[config.mk]
export PLATFORM = ihp-sg13g2
export DESIGN_NAME = tagged_dispatcher_flat
export DESIGN_NICKNAME = d
export VERILOG_FILES = /design/src/rtl/tagged_dispatcher_pkg.sv /design/src/rtl/tagged_dispatcher_if.sv /design/src/rtl/tagged_dispatcher_fifo.sv /design/src/rtl/tagged_dispatcher.sv /design/src/flat_wrapper.sv
export SDC_FILE = /design/constraint.sdc
export NUM_CORES = 1
export LEC_CHECK = 0
export ABC_AREA = 1
export ABC_CLOCK_PERIOD_IN_PS = 1300
export BUFFER_PORTS_ARGS = -buffer_cell sg13g2_buf_2
export CORE_MARGIN = 22
export CORE_UTILIZATION = 54
export CTS_BUF_LIST = sg13g2_buf_16
export DETAILED_ROUTE_END_ITERATION = 10
export PLACE_DENSITY = 0.81
export SYNTH_ARGS = -nofsm -noshare
export SYNTH_HDL_FRONTEND = slang
export SYNTH_HIERARCHICAL = 1
export SYNTH_SLANG_ARGS = --single-unit
export TNS_END_PERCENT = 10
[constraint.sdc]
create_clock -name clk -period 1.3 [get_ports clk]
set_input_delay 0.26 -clock clk [delete_from_list [all_inputs] [get_ports clk]]
set_output_delay 0.26 -clock clk [all_outputs]
set_load 0.01 [all_outputs]
[src/rtl/tagged_dispatcher_pkg.sv]
// Shared sizing for the tagged dispatcher and the merge that drains its channels.
package tagged_dispatcher_pkg;

  localparam int unsigned DEF_NUM_FIFOS = 4;
  localparam int unsigned DEF_WIDTH     = 8;
  localparam int unsigned DEF_DEPTH     = 4;

  // Tag width for n channels, never narrower than one bit.
  function automatic int unsigned tag_width(input int unsigned n);
    return (n > 1) ? $clog2(n) : 1;
  endfunction

  localparam int unsigned DEF_TAGWIDTH = tag_width(DEF_NUM_FIFOS);

endpackage

[src/rtl/tagged_dispatcher_if.sv]
// Tagged input stream, per-channel pop and per-channel head/status outputs.
interface tagged_dispatcher_if #(
  parameter int unsigned NUM_FIFOS = 4,
  parameter int unsigned WIDTH     = 8,
  parameter int unsigned TAGWIDTH  = 2
);
  logic                       in_vld;
  logic [WIDTH-1:0]           in_data;
  logic [TAGWIDTH-1:0]        in_tag;
  logic                       in_rdy;
  logic [NUM_FIFOS-1:0]       pop;
  logic [NUM_FIFOS*WIDTH-1:0] flat_data_out;
  logic [NUM_FIFOS-1:0]       empty;
  logic [NUM_FIFOS-1:0]       full;
  logic                       err;

  modport master (
    output in_vld, in_data, in_tag, pop,
    input  in_rdy, flat_data_out, empty, full, err
  );

  modport slave (
    input  in_vld, in_data, in_tag, pop,
    output in_rdy, flat_data_out, empty, full, err
  );
endinterface

[src/rtl/tagged_dispatcher_fifo.sv]
// Circular-pointer FIFO for one destination channel; head word shown combinationally.
module tagged_dispatcher_fifo #(
  parameter int unsigned WIDTH = 8,
  parameter int unsigned DEPTH = 4
) (
  input  logic             clk,
  input  logic             rst,
  input  logic             push,
  input  logic             pop,
  input  logic [WIDTH-1:0] din,
  output logic [WIDTH-1:0] dout,
  output logic             empty,
  output logic             full
);
  localparam int unsigned AW = (DEPTH > 1) ? $clog2(DEPTH) : 1;
  localparam int unsigned CW = $clog2(DEPTH + 1);

  logic [WIDTH-1:0] mem [DEPTH];
  logic [AW-1:0]    wr_ptr;
  logic [AW-1:0]    rd_ptr;
  logic [CW-1:0]    count;

  function automatic logic [AW-1:0] next_ptr(input logic [AW-1:0] p);
    return (p == AW'(DEPTH - 1)) ? '0 : p + AW'(1);
  endfunction

  always_ff @(posedge clk) begin
    if (push) mem[wr_ptr] <= din;
  end

  always_ff @(posedge clk) begin
    if (rst) begin
      wr_ptr <= '0;
      rd_ptr <= '0;
      count  <= '0;
    end else begin
      if (push) wr_ptr <= next_ptr(wr_ptr);
      if (pop)  rd_ptr <= next_ptr(rd_ptr);
      case ({push, pop})
        2'b10:   count <= count + CW'(1);
        2'b01:   count <= count - CW'(1);
        default: count <= count;
      endcase
    end
  end

  assign dout  = mem[rd_ptr];
  assign empty = (count == '0);
  assign full  = (count == CW'(DEPTH));
endmodule

[src/rtl/tagged_dispatcher.sv]
// Steers a tagged word stream through a one-entry stage into per-tag channel FIFOs.
module tagged_dispatcher
  import tagged_dispatcher_pkg::*;
#(
  parameter int unsigned NUM_FIFOS = DEF_NUM_FIFOS,
  parameter int unsigned WIDTH     = DEF_WIDTH,
  parameter int unsigned DEPTH     = DEF_DEPTH,
  parameter int unsigned TAGWIDTH  = tag_width(NUM_FIFOS)
) (
  input logic                clk,
  input logic                rst,
  tagged_dispatcher_if.slave bus
);
  logic                       stg_vld;
  logic [WIDTH-1:0]           stg_data;
  logic [TAGWIDTH-1:0]        stg_tag;
  logic                       err;
  logic                       out_of_range;
  logic                       tag_full;
  logic                       drain;
  logic                       accept;
  logic                       in_rdy;
  logic                       pop_err;
  logic [NUM_FIFOS-1:0]       fifo_push;
  logic [NUM_FIFOS-1:0]       fifo_pop;
  logic [NUM_FIFOS-1:0]       empty;
  logic [NUM_FIFOS-1:0]       full;
  logic [WIDTH-1:0]           head [NUM_FIFOS];
  logic [NUM_FIFOS*WIDTH-1:0] flat;

  // Stage drain decision uses full as registered, so a same-cycle pop never feeds a push.
  always_comb begin
    out_of_range = (32'(stg_tag) >= 32'(NUM_FIFOS));
    tag_full     = 1'b0;
    fifo_push    = '0;
    for (int i = 0; i < NUM_FIFOS; i++) begin
      if (stg_tag == TAGWIDTH'(i)) tag_full = full[i];
    end
    drain = stg_vld & (out_of_range | ~tag_full);
    for (int i = 0; i < NUM_FIFOS; i++) begin
      fifo_push[i] = drain & (stg_tag == TAGWIDTH'(i));
    end
    in_rdy   = ~rst & (~stg_vld | drain);
    accept   = bus.in_vld & in_rdy;
    fifo_pop = bus.pop & ~empty;
    pop_err  = |(bus.pop & empty);
  end

  always_ff @(posedge clk) begin
    if (rst) begin
      stg_vld  <= 1'b0;
      stg_data <= '0;
      stg_tag  <= '0;
      err      <= 1'b0;
    end else begin
      if (accept) begin
        stg_vld  <= 1'b1;
        stg_data <= bus.in_data;
        stg_tag  <= bus.in_tag;
      end else if (drain) begin
        stg_vld  <= 1'b0;
      end
      if ((drain & out_of_range) | pop_err) err <= 1'b1;
    end
  end

  for (genvar i = 0; i < NUM_FIFOS; i++) begin : g_chan
    tagged_dispatcher_fifo #(
      .WIDTH (WIDTH),
      .DEPTH (DEPTH)
    ) u_fifo (
      .clk   (clk),
      .rst   (rst),
      .push  (fifo_push[i]),
      .pop   (fifo_pop[i]),
      .din   (stg_data),
      .dout  (head[i]),
      .empty (empty[i]),
      .full  (full[i])
    );
  end

  always_comb begin
    flat = '0;
    for (int i = 0; i < NUM_FIFOS; i++) flat[i*WIDTH +: WIDTH] = head[i];
  end

  assign bus.in_rdy        = in_rdy;
  assign bus.flat_data_out = flat;
  assign bus.empty         = empty;
  assign bus.full          = full;
  assign bus.err           = err;
endmodule

[src/flat_wrapper.sv]
// flat-port wrapper written by rule: the top's interface ports become plain ports
module tagged_dispatcher_flat import tagged_dispatcher_pkg::*;
#(
  parameter int unsigned NUM_FIFOS = DEF_NUM_FIFOS,
  parameter int unsigned WIDTH     = DEF_WIDTH,
  parameter int unsigned DEPTH     = DEF_DEPTH,
  parameter int unsigned TAGWIDTH  = tag_width(NUM_FIFOS)
)
  (clk, rst, bus_in_vld, bus_in_data, bus_in_tag, bus_pop, bus_in_rdy, bus_flat_data_out, bus_empty, bus_full, bus_err);
  tagged_dispatcher_if #(.NUM_FIFOS(NUM_FIFOS), .WIDTH(WIDTH), .TAGWIDTH(TAGWIDTH)) bus_i ();
  input logic clk;
  input logic rst;
  input wire logic [$bits(bus_i.in_vld)-1:0] bus_in_vld;
  input wire logic [$bits(bus_i.in_data)-1:0] bus_in_data;
  input wire logic [$bits(bus_i.in_tag)-1:0] bus_in_tag;
  input wire logic [$bits(bus_i.pop)-1:0] bus_pop;
  output wire logic [$bits(bus_i.in_rdy)-1:0] bus_in_rdy;
  output wire logic [$bits(bus_i.flat_data_out)-1:0] bus_flat_data_out;
  output wire logic [$bits(bus_i.empty)-1:0] bus_empty;
  output wire logic [$bits(bus_i.full)-1:0] bus_full;
  output wire logic [$bits(bus_i.err)-1:0] bus_err;
  assign bus_i.in_vld = bus_in_vld;
  assign bus_i.in_data = bus_in_data;
  assign bus_i.in_tag = bus_in_tag;
  assign bus_i.pop = bus_pop;
  assign bus_in_rdy = bus_i.in_rdy;
  assign bus_flat_data_out = bus_i.flat_data_out;
  assign bus_empty = bus_i.empty;
  assign bus_full = bus_i.full;
  assign bus_err = bus_i.err;
  tagged_dispatcher #(.NUM_FIFOS(NUM_FIFOS), .WIDTH(WIDTH), .DEPTH(DEPTH), .TAGWIDTH(TAGWIDTH)) u_core (.clk(clk), .rst(rst), .bus(bus_i));
endmodule
==> metrics, run 1 <==
power per cell area=933 nW/um^2; Clock Power Share=39.7%; Worst-path clk slew=20 ps; hold depth=3; final number of hold-violating endpoints=0; min-delay src=bus_in_data[6]; Worst-Margin Slew=239 ps; failing checks=fanout limit, setup timing; largest net degree at the start of global routing=17; CTS buffer count=49; H-tree depth=5; flops & latches, synth=176; drt total wl=30000 um; Max Fclk=671 MHz; CTS tree=done; status=complete, but fails checks; antenna viol nets, final=0; Avg Vias per Cell=5.54; Reg power frac=45.2%; # Taps=0; crit path kind=reg -> reg; flop2flop setup slack=-190 ps; Final Worst Setup Slack=-189 ps; yosys warns=8; Switch Pwr=4.11 mW; relative slew slack=90.5%; Skew-Pair Late Insertion Delay=300 ps; grt ovf=0; # rows=44; RR Startpoint=u_core/g_chan[3].u_fifo/count[1]$_SDFFE_PP0P_; worst flop-to-flop path endpoint=u_core/g_chan[3].u_fifo/mem[3][3]$_DFFE_PP_; MaxCap Viol Count=0; Main synth FF type=dfrbpq_1; final core occ=73.6%; Area Overhead vs Synth=34.9%; layout cell share with drive strength beyond 1=23.0%; Core ar.=27800 um^2; vias in the first global route=7099; Startpoint Class=register; RSZ-0062 raised after global routing=true; clk buf depth=3; via count=7291; Comb pwr share=15.1%; Buffers on Ports=58; CP max FO=5; pins over their fanout limit=1; Cell Area, Synth=15200 um^2; CP Capture Type=register; Final Max Tran Viols=0; first-pass iteration count of the detailed router=4; Critical Path RT=1450 ps; first-pass GRT wire length=45400 um; switch share=21.6%; die area=44700 um^2; gpl congestion=0.492; number of cells produced by synthesis=935; Hold Path Class=in -> reg; Max IR drop VDD=0.0312 V; worst reg2reg path depth=13; final-stage net count=1319; post-synth cell types=27; Initial Utilization=54.5%; Critical Path AT=1640 ps; initial antenna violation count=0; sink of the worst hold path=u_core/stg_data[6]$_SDFFE_PP0P_; syn avg cell area=16.2 um^2; Wirelength per Cell=22.8 um; drt drc=0; n_diodes=0; die width=212 um; fin crit period=1490 ps; cell internal pwr=15.0 mW; drt initial violations=415; Tcrit/Tclk final=115%; pre-CTS WS=-95.5 ps; I/O pins=59; Root Driver=buf_16; Pleak=625 nW; setup violators final=155; clk sinks=176; sequential-to-total area share from yosys stat=56.9%; Final HPWL DP=20500 um; total global-route track usage=8.73%; Clock Skew=14.4 ps; Die Height=212 um
==> logic make-up (layout without fill, tap and decap cells) <==
| family | count (synthesis) | in the layout | share of synthesized area [%] |
|---|---|---|---|
| AND/OR/NAND/NOR | 368 | 368 | 19.6 |
| XOR/XNOR | 8 | 8 | 0.766 |
| AO/OA/AOI/OAI | 255 | 255 | 15.8 |
| flip-flops | 176 | 176 | 56.9 |
| buffers and inverters | 123 | 333 | 6.66 |
| other | 5 | 176 | 0.239 |
==> worst max path at each step <==
stage                                                             start                                     endpoint  slack, ps  cells past startpoint
after global routing      u_core/g_chan[3].u_fifo/count[1]$_SDFFE_PP0P_  u_core/g_chan[3].u_fifo/mem[3][3]$_DFFE_PP_       -280                     13
after floorplan           u_core/g_chan[3].u_fifo/count[1]$_SDFFE_PP0P_  u_core/g_chan[2].u_fifo/mem[3][5]$_DFFE_PP_        -20                     12
after detailed placement                 u_core/stg_tag[0]$_SDFFE_PP0P_  u_core/g_chan[0].u_fifo/mem[2][3]$_DFFE_PP_       -100                     11
after global placement    u_core/g_chan[3].u_fifo/count[1]$_SDFFE_PP0P_  u_core/g_chan[0].u_fifo/mem[3][1]$_DFFE_PP_        -10                     13
after CTS                 u_core/g_chan[1].u_fifo/count[1]$_SDFFE_PP0P_                                   bus_in_rdy       -100                     10
final                     u_core/g_chan[3].u_fifo/count[1]$_SDFFE_PP0P_  u_core/g_chan[3].u_fifo/mem[3][3]$_DFFE_PP_       -190                     13
==> cell type report <==
cell class | count | area, um^2
Inverter | 82 | 497
Multi-Input combinational cell | 631 | 5720
Clock inverter | 16 | 87.1
Fill cell | 1157 | 7340
Clock buffer | 49 | 2220
Timing Repair Buffer | 186 | 2000
Tie cell | 176 | 1280
Sequential cell | 176 | 8640
==> registers in the layout, indices dropped and copies added (netlist names), named ones only <==
register / count
u_core/stg_vld: 1
u_core/stg_tag: 2
u_core/g_chan.u_fifo/rd_ptr: 8
u_core/stg_data: 8
u_core/bus.err: 1
u_core/g_chan.u_fifo/count: 12
u_core/g_chan.u_fifo/wr_ptr: 8
u_core/g_chan.u_fifo/mem: 128
==> per-layer routing <==
layer | vias to the layer above | GRT usage (%) | share of wire [%] | wire length (um)
Metal2 | 3269 | 23.9 | 58 | 17300
Metal4 | 4 | 0.139 | 4.1 | 1230
Metal3 | 220 | 12.3 | 38 | 11400
Metal1 | 3798 | - | - | -
Metal5 | - | 0 | 0.080 | 24
==> synthesized netlist by cell type (all sizes together) (5+ instances only) <==
| cell type | count | area [um^2] |
|---|---|---|
| a21oi | 113 | 1040 |
| a22oi | 32 | 347 |
| buf | 41 | 528 |
| dfrbpq | 176 | 8620 |
| inv | 82 | 481 |
| nand2 | 239 | 1870 |
| nand3 | 15 | 136 |
| nand4 | 10 | 109 |
| nor2 | 72 | 552 |
| nor2b | 15 | 140 |
| nor3 | 13 | 118 |
| o21ai | 108 | 980 |
| tiehi | 5 | 36.3 |
==> worst max-delay path: stages, from the launching register on <==
cell and delay [ps]:
dfrbpq_2 190, nor2_2 50, inv_2 40, nor2_2 40, nor2b_1 80, a21oi_1 90
nand2_2 100, buf_1 100, nor2_2 130, nand2_2 120, nor2_2 150, buf_2 130
nor2_1 50, a21oi_1 90
==> power by group through the flow <==
stage	sequential [mW]	combinational (mW)	clock, mW
finish	8.62	2.87	7.57
global route	8.67	3.18	7.86
CTS	8.61	2.67	7.61
detailed placement	8.65	2.55	0
global placement	8.63	2.50	0
floorplan	8.55	1.62	0
==> repair_timing <==
action	CTS	global route
resized for setup	36	67
hold buffers	0	0
setup buffers	13	8
pin swaps	13	17
setup endpoints to repair	115	183
==> through the flow <==
stage | setup TNS [ps] | instance area [um^2] | power [mW] | instances | hold WS (ps)
3_3_place_gp | -118 | 17500 | 11.1 | 1231 | 275
4_1_cts | -1360 | 20000 | 18.9 | 1308 | 127
3_5_place_dp | -2610 | 17500 | 11.2 | 1231 | 281
6_report | -12370 | 20400 | 19.1 | 1316 | 157
2_1_floorplan | -54.5 | 16500 | 10.2 | 1106 | 267
5_1_grt | -26100 | 20400 | 19.7 | 1316 | 113
==> placed cells by master (no fill, tap or decap) <==
cell | synthesis | layout
nand4_1 | 10 | 10
and3_1 | 4 | 4
nor3_2 | 0 | 3
buf_2 | 15 | 79
o21ai_1 | 108 | 108
a21oi_2 | 3 | 14
buf_4 | 19 | 18
buf_1 | 3 | 66
nor2b_1 | 14 | 13
a22oi_1 | 32 | 32
inv_4 | 2 | 4
nand2_1 | 202 | 196
inv_2 | 13 | 16
xor2_1 | 4 | 4
a21o_1 | 1 | 1
a21oi_1 | 110 | 99
nand2_2 | 37 | 43
buf_16 | 0 | 49
xnor2_1 | 4 | 4
nor3_1 | 13 | 10
nand3_1 | 15 | 15
buf_8 | 4 | 23
inv_1 | 67 | 78
dfrbpq_2 | 0 | 10
nor2_1 | 64 | 30
nor2b_2 | 1 | 2
nor2_2 | 8 | 42
dfrbpq_1 | 176 | 166
a221oi_1 | 1 | 1
tiehi | 5 | 176
Note: power is estimated with default switching activity, not from simulation.
==> run 2, diff against run 1 <==
- MAX_ROUTING_LAYER: default -> Metal4
- RECOVER_POWER: default -> 25
==> run 2 against run 1 <==
Net effect:
- the run still ends with fanout limit, setup timing unresolved
- total power hardly changed
- global-route usage up 3.4 points
- via count barely moved
- design area decreased by 0.17%
- critical path depth down 4
- largest cell class unchanged
==> metrics, run 2 (synthesis gave the netlist of run 1 again) <==
status=complete, but fails checks; failing checks=fanout limit, setup timing; Buffers on Ports=58; Die Height=212 um; most common cell after layout, fill and taps aside=nand2_1; grt Metal4 use=0.139%; Core ar.=27800 um^2; most frequent cells in the layout=nand2_1, tiehi, dfrbpq_1; via count=7292; worst reg2reg path depth=13; Metal3 Use GR=12.3%; drt total wl=30000 um; first-pass iteration count of the detailed router=4; Root Driver=buf_16; crit path kind=reg -> out; Final Cell Area=20400 um^2; Worst-Margin Slew=250 ps; Initial Utilization=54.5%; Critical Path RT=1040 ps; n_diodes=0; hold depth=3; CP max FO=5; fin crit period=1490 ps; Area Overhead vs Synth=34.7%; GRT busiest layer=Metal2; Tot Pwr=19.1 mW; largest net degree at the start of global routing=17; initial antenna violation count=0; H-tree depth=5; sink of the worst hold path=u_core/stg_data[6]$_SDFFE_PP0P_; clk sinks=176; CTS buffer count=49; Final Worst Setup Slack=-186 ps; Max IR drop VDD=0.0312 V; final number of hold-violating endpoints=0; relative slew slack=90.0%; setup violators final=154; flop2flop setup slack=-180 ps; gpl congestion=0.608; Worst-path clk slew=20 ps; Clock Skew=13.0 ps; layout cell share with drive strength beyond 1=23.1%; worst flop-to-flop path endpoint=u_core/g_chan[3].u_fifo/mem[3][3]$_DFFE_PP_; CTS tree=done; I/O pins=59; leading registers by flop count=u_core/g_chan.u_fifo/mem: 128 flops, u_core/g_chan.u_fifo/count: 12 flops; die width=212 um; final-stage net count=1317; grt ovf=0; final core occ=73.5%; crit path from=u_core/g_chan[3].u_fifo/count[1]$_SDFFE_PP0P_; power per cell area=935 nW/um^2; max FFs per register=128; Skew-Pair Late Insertion Delay=300 ps; first-pass GRT wire length=45600 um; Avg Vias per Cell=5.55; Pleak=626 nW; Max Fclk=673 MHz; Critical Path AT=1230 ps; Wirelength per Cell=22.8 um; RR Startpoint=u_core/g_chan[3].u_fifo/count[1]$_SDFFE_PP0P_; RSZ-0062 raised after global routing=true; Final HPWL DP=20500 um; pins over their fanout limit=1; min-delay src=bus_in_data[6]; Final Max Tran Viols=0; die area=44700 um^2; Tcrit/Tclk final=114%; antenna viol nets, final=0; clk buf depth=3; Post-DP Area=17500 um^2; drt drc=0; # Taps=0; drt initial violations=430; CP Capture Type=output pin; vias in the first global route=7154; # rows=44; grt Metal2 use=23.9%; Hold Path Class=in -> reg; Most flops, register=u_core/g_chan.u_fifo/mem; MaxCap Viol Count=0; total global-route track usage=12.1%; Startpoint Class=register
run 2: cell types whose count changed in the layout (fill, tap and decap cells not counted):
cell     previous run  this run
buf_8              23        21
a21oi_1            99        98
a21oi_2            14        15
buf_1              66        65
buf_4              18        19
run 2: worst max path at each step:
stage | endpoint | slack, ps | depth (start not counted)
floorplan | u_core/g_chan[2].u_fifo/mem[3][5]$_DFFE_PP_ | -20 | 12
global placement | u_core/g_chan[0].u_fifo/mem[3][1]$_DFFE_PP_ | -10 | 13
detailed placement | u_core/g_chan[0].u_fifo/mem[2][3]$_DFFE_PP_ | -100 | 11
CTS | bus_in_rdy | -100 | 10
global route | bus_in_rdy | -260 | 9
finish | bus_in_rdy | -190 | 9
run 2: critical path, stage by stage, from the launching register on:
cell      delay (ps)
dfrbpq_2         190
nor2_2            90
inv_2             50
nor2_2            70
nor2b_1          160
a21oi_2           60
nand2_2           70
buf_2             90
a21oi_2           70
buf_2            100
run 2: cell type report:
cell class,instances,area (um^2)
flip-flops and latches,176,8640
repair buffers,184,1960
clock buffers,49,2220
fillers,1161,7380
inverters,82,497
multi-input cells,631,5720
tie cells,176,1280
clock inverters,16,87.1
run 2: metrics by stage:
stage                     instances  worst slack [ps]  TNS (ps)  hold WS [ps]
after floorplan                1106             -21.9     -54.5           267
final                          1314              -186    -10520           151
after detailed placement       1231             -95.5     -2610           281
after CTS                      1308             -96.6     -1360           127
after global routing           1314              -259    -20850          98.6
after global placement         1231             -12.3      -118           275
run 2: what timing repair did:
| item | in CTS | in global routing |
|---|---|---|
| hold buffers | 0 | 0 |
| pin swaps | 13 | 16 |
| endpoints found under the hold margin | 0 | 0 |
| gates resized for setup | 36 | 68 |
| setup buffers | 13 | 6 |
| setup endpoints to repair | 115 | 187 |
run 2: where the power goes:
group          internal [mW]  switching (mW)
logic                   1.16            1.71
registers               8.30           0.324
clock network           5.49            2.09
total                   15.0            4.12
run 2: metal layers:
layer   vias up  routed length (um)
Metal5        -                   0
Metal4        0                1160
Metal3      207               11500
Metal2     3296               17400
Metal1     3789                   -
==> run 3, diff against run 2 <==
- ABC_CLOCK_PERIOD_IN_PS: 1300 -> 1900
- CORE_UTILIZATION: 54 -> 64
- PLACE_DENSITY: 0.81 -> 0.9
- clock period: 1.3 -> 1.9 ns (I/O delays scaled with it)
==> run 3 against run 2 <==
Net effect:
- the run ends with fanout limit unresolved
- die area decreased by 12%
- via count increased by 2.3%
- sequential share of layout area increased by 2.6 points
- global-route usage increased by 2.6 points
- cell count decreased by 4.6%
- highest routed layer unchanged
- combinational power decreased by 43%
- sequential power decreased by 31%
- register-to-register slack improved by 240 ps
==> metrics, run 3 (synthesis gave the netlist of run 1 again) <==
Pleak=409 nW; final number of hold-violating endpoints=0; Wirelength per Cell=24.5 um; first-pass GRT wire length=48600 um; Root Driver=buf_16; drt total wl=30700 um; Final HPWL DP=19500 um; Sequential Area=8620 um^2; Tcrit/Tclk final=96.7%; total global-route track usage=14.8%; Comb pwr share=12.8%; CP Capture Type=register; Skew-Pair Late Insertion Delay=290 ps; Critical Path AT=2000 ps; Clock Power Share=40.9%; most common cell after layout, fill and taps aside=nand2_1; pins over their fanout limit=1; fin crit period=1840 ps; drt initial violations=608; Worst-Margin Slew=327 ps; status=complete, but fails checks; clk sinks=176; Initial Utilization=65.3%; failing checks=fanout limit; setup violators final=0; Startpoint Class=register; Max Fclk=544 MHz; layout cell share with drive strength beyond 1=14.1%; via count=7459; cell internal pwr=10.0 mW; CP max FO=8; gpl congestion=0.591; vias in the first global route=7263; Post-DP Area=16900 um^2; die width=198 um; antenna viol nets, final=0; switch share=21.6%; H-tree depth=5; # rows=40; Final Max Tran Viols=0; die area=39200 um^2; most frequent cells in the layout=nand2_1, dfrbpq_1, tiehi; multi-input logic area=5500 um^2; grt Metal4 use=0.694%; Reg power frac=46.3%; Hold Path Class=in -> reg; largest net degree at the start of global routing=17; power per cell area=664 nW/um^2; pre-CTS WS=145 ps; crit path kind=reg -> reg; RSZ-0062 raised after global routing=true; relative slew slack=86.9%; grt Metal2 use=29.6%; Buffers on Ports=58; # Taps=0; Avg Vias per Cell=5.95; Switch Pwr=2.76 mW; Max IR drop VDD=0.00764 V; Metal3 Use GR=14.2%; n_diodes=0; I/O pins=59; clk buf depth=3; Area Overhead vs Synth=26.7%; Final Worst Setup Slack=62.7 ps; final-stage net count=1256; CTS tree=done; Die Height=198 um; max FFs per register=128; MaxCap Viol Count=0; Final Cell Area=19200 um^2; grt ovf=0; initial antenna violation count=0; Core ar.=23200 um^2; first-pass iteration count of the detailed router=5; GRT busiest layer=Metal2; Clock Skew=5.13 ps; drt drc=0; Critical Path RT=2060 ps; cts hold-fix bufs=0; leading registers by flop count=u_core/g_chan.u_fifo/mem: 128 flops, u_core/g_chan.u_fifo/count: 12 flops; Worst-path clk slew=20 ps; CTS buffer count=49; Most flops, register=u_core/g_chan.u_fifo/mem; Fillers=801
run 3: changes by cell type in the layout (fill, tap and decap cells not counted), moves of 12 or more:
cell | before | now
a21oi_2 | 15 | 3
a21oi_1 | 98 | 110
nor2_1 | 30 | 64
buf_8 | 21 | 0
buf_4 | 19 | 1
buf_2 | 79 | 61
nor2_2 | 42 | 8
run 3: final timing paths:
check / start / to / slack, ps / cells after the start
setup reg to reg: u_core/g_chan[3].u_fifo/count[1]$_SDFFE_PP0P_ / u_core/g_chan[3].u_fifo/mem[3][7]$_DFFE_PP_ / 60 / 12
hold / removal: rst / u_core/stg_vld$_SDFFE_PP0P_ / 270 / 2
setup / recovery: u_core/g_chan[3].u_fifo/count[1]$_SDFFE_PP0P_ / u_core/g_chan[3].u_fifo/mem[3][7]$_DFFE_PP_ / 60 / 12
hold reg to reg: u_core/g_chan[2].u_fifo/mem[1][1]$_DFFE_PP_ / u_core/g_chan[2].u_fifo/mem[1][1]$_DFFE_PP_ / 290 / 2
run 3: power by group through the flow:
| stage | logic [mW] | clock network (mW) | registers [mW] |
|---|---|---|---|
| after floorplan | 1.08 | 0 | 5.84 |
| after global placement | 1.50 | 0 | 5.91 |
| after detailed placement | 1.55 | 0 | 5.93 |
| after CTS | 1.62 | 5.23 | 5.91 |
| after global routing | 1.82 | 5.38 | 5.94 |
| final | 1.63 | 5.21 | 5.91 |
run 3: what timing repair did:
item | 4_1_cts | 5_1_grt
setup buffers | 0 | 2
resized for setup | 0 | 2
setup endpoints to repair | 0 | 32
run 3: metal layers:
metal	vias to the layer above	routed length, um
Metal1	3676	-
Metal5	-	0
Metal3	365	11500
Metal2	3418	17100
Metal4	0	2050
run 3: layout make-up:
cell class                      instances  share of cell area [%]
Multi-Input combinational cell        631                    28.6
Inverter                               82                    2.50
Tie cell                              176                    6.65
Clock inverter                         16                   0.454
Sequential cell                       176                    44.9
Timing Repair Buffer                  123                    5.26
Clock buffer                           49                    11.6
run 3: per-stage QoR:
stage	TNS [ps]	hold slack, ps	power, mW	cells	utilization (%)
2_1_floorplan	0	267	6.92	1106	-
3_3_place_gp	0	277	7.41	1186	72.6
3_5_place_dp	0	281	7.48	1186	72.6
4_1_cts	0	242	12.8	1251	82.5
5_1_grt	-225	246	13.1	1253	82.7
6_report	0	266	12.8	1253	82.7
run 3: critical path, cell delays in order (launching register included):
cell	delay, ps
dfrbpq_1	230
nor2_1	90
inv_1	70
nor2_1	60
nor2b_1	80
a21oi_1	110
nand2_2	150
nor2_1	280
nand2_2	120
nor2_2	140
buf_1	220
nor2_1	90
a21oi_1	70
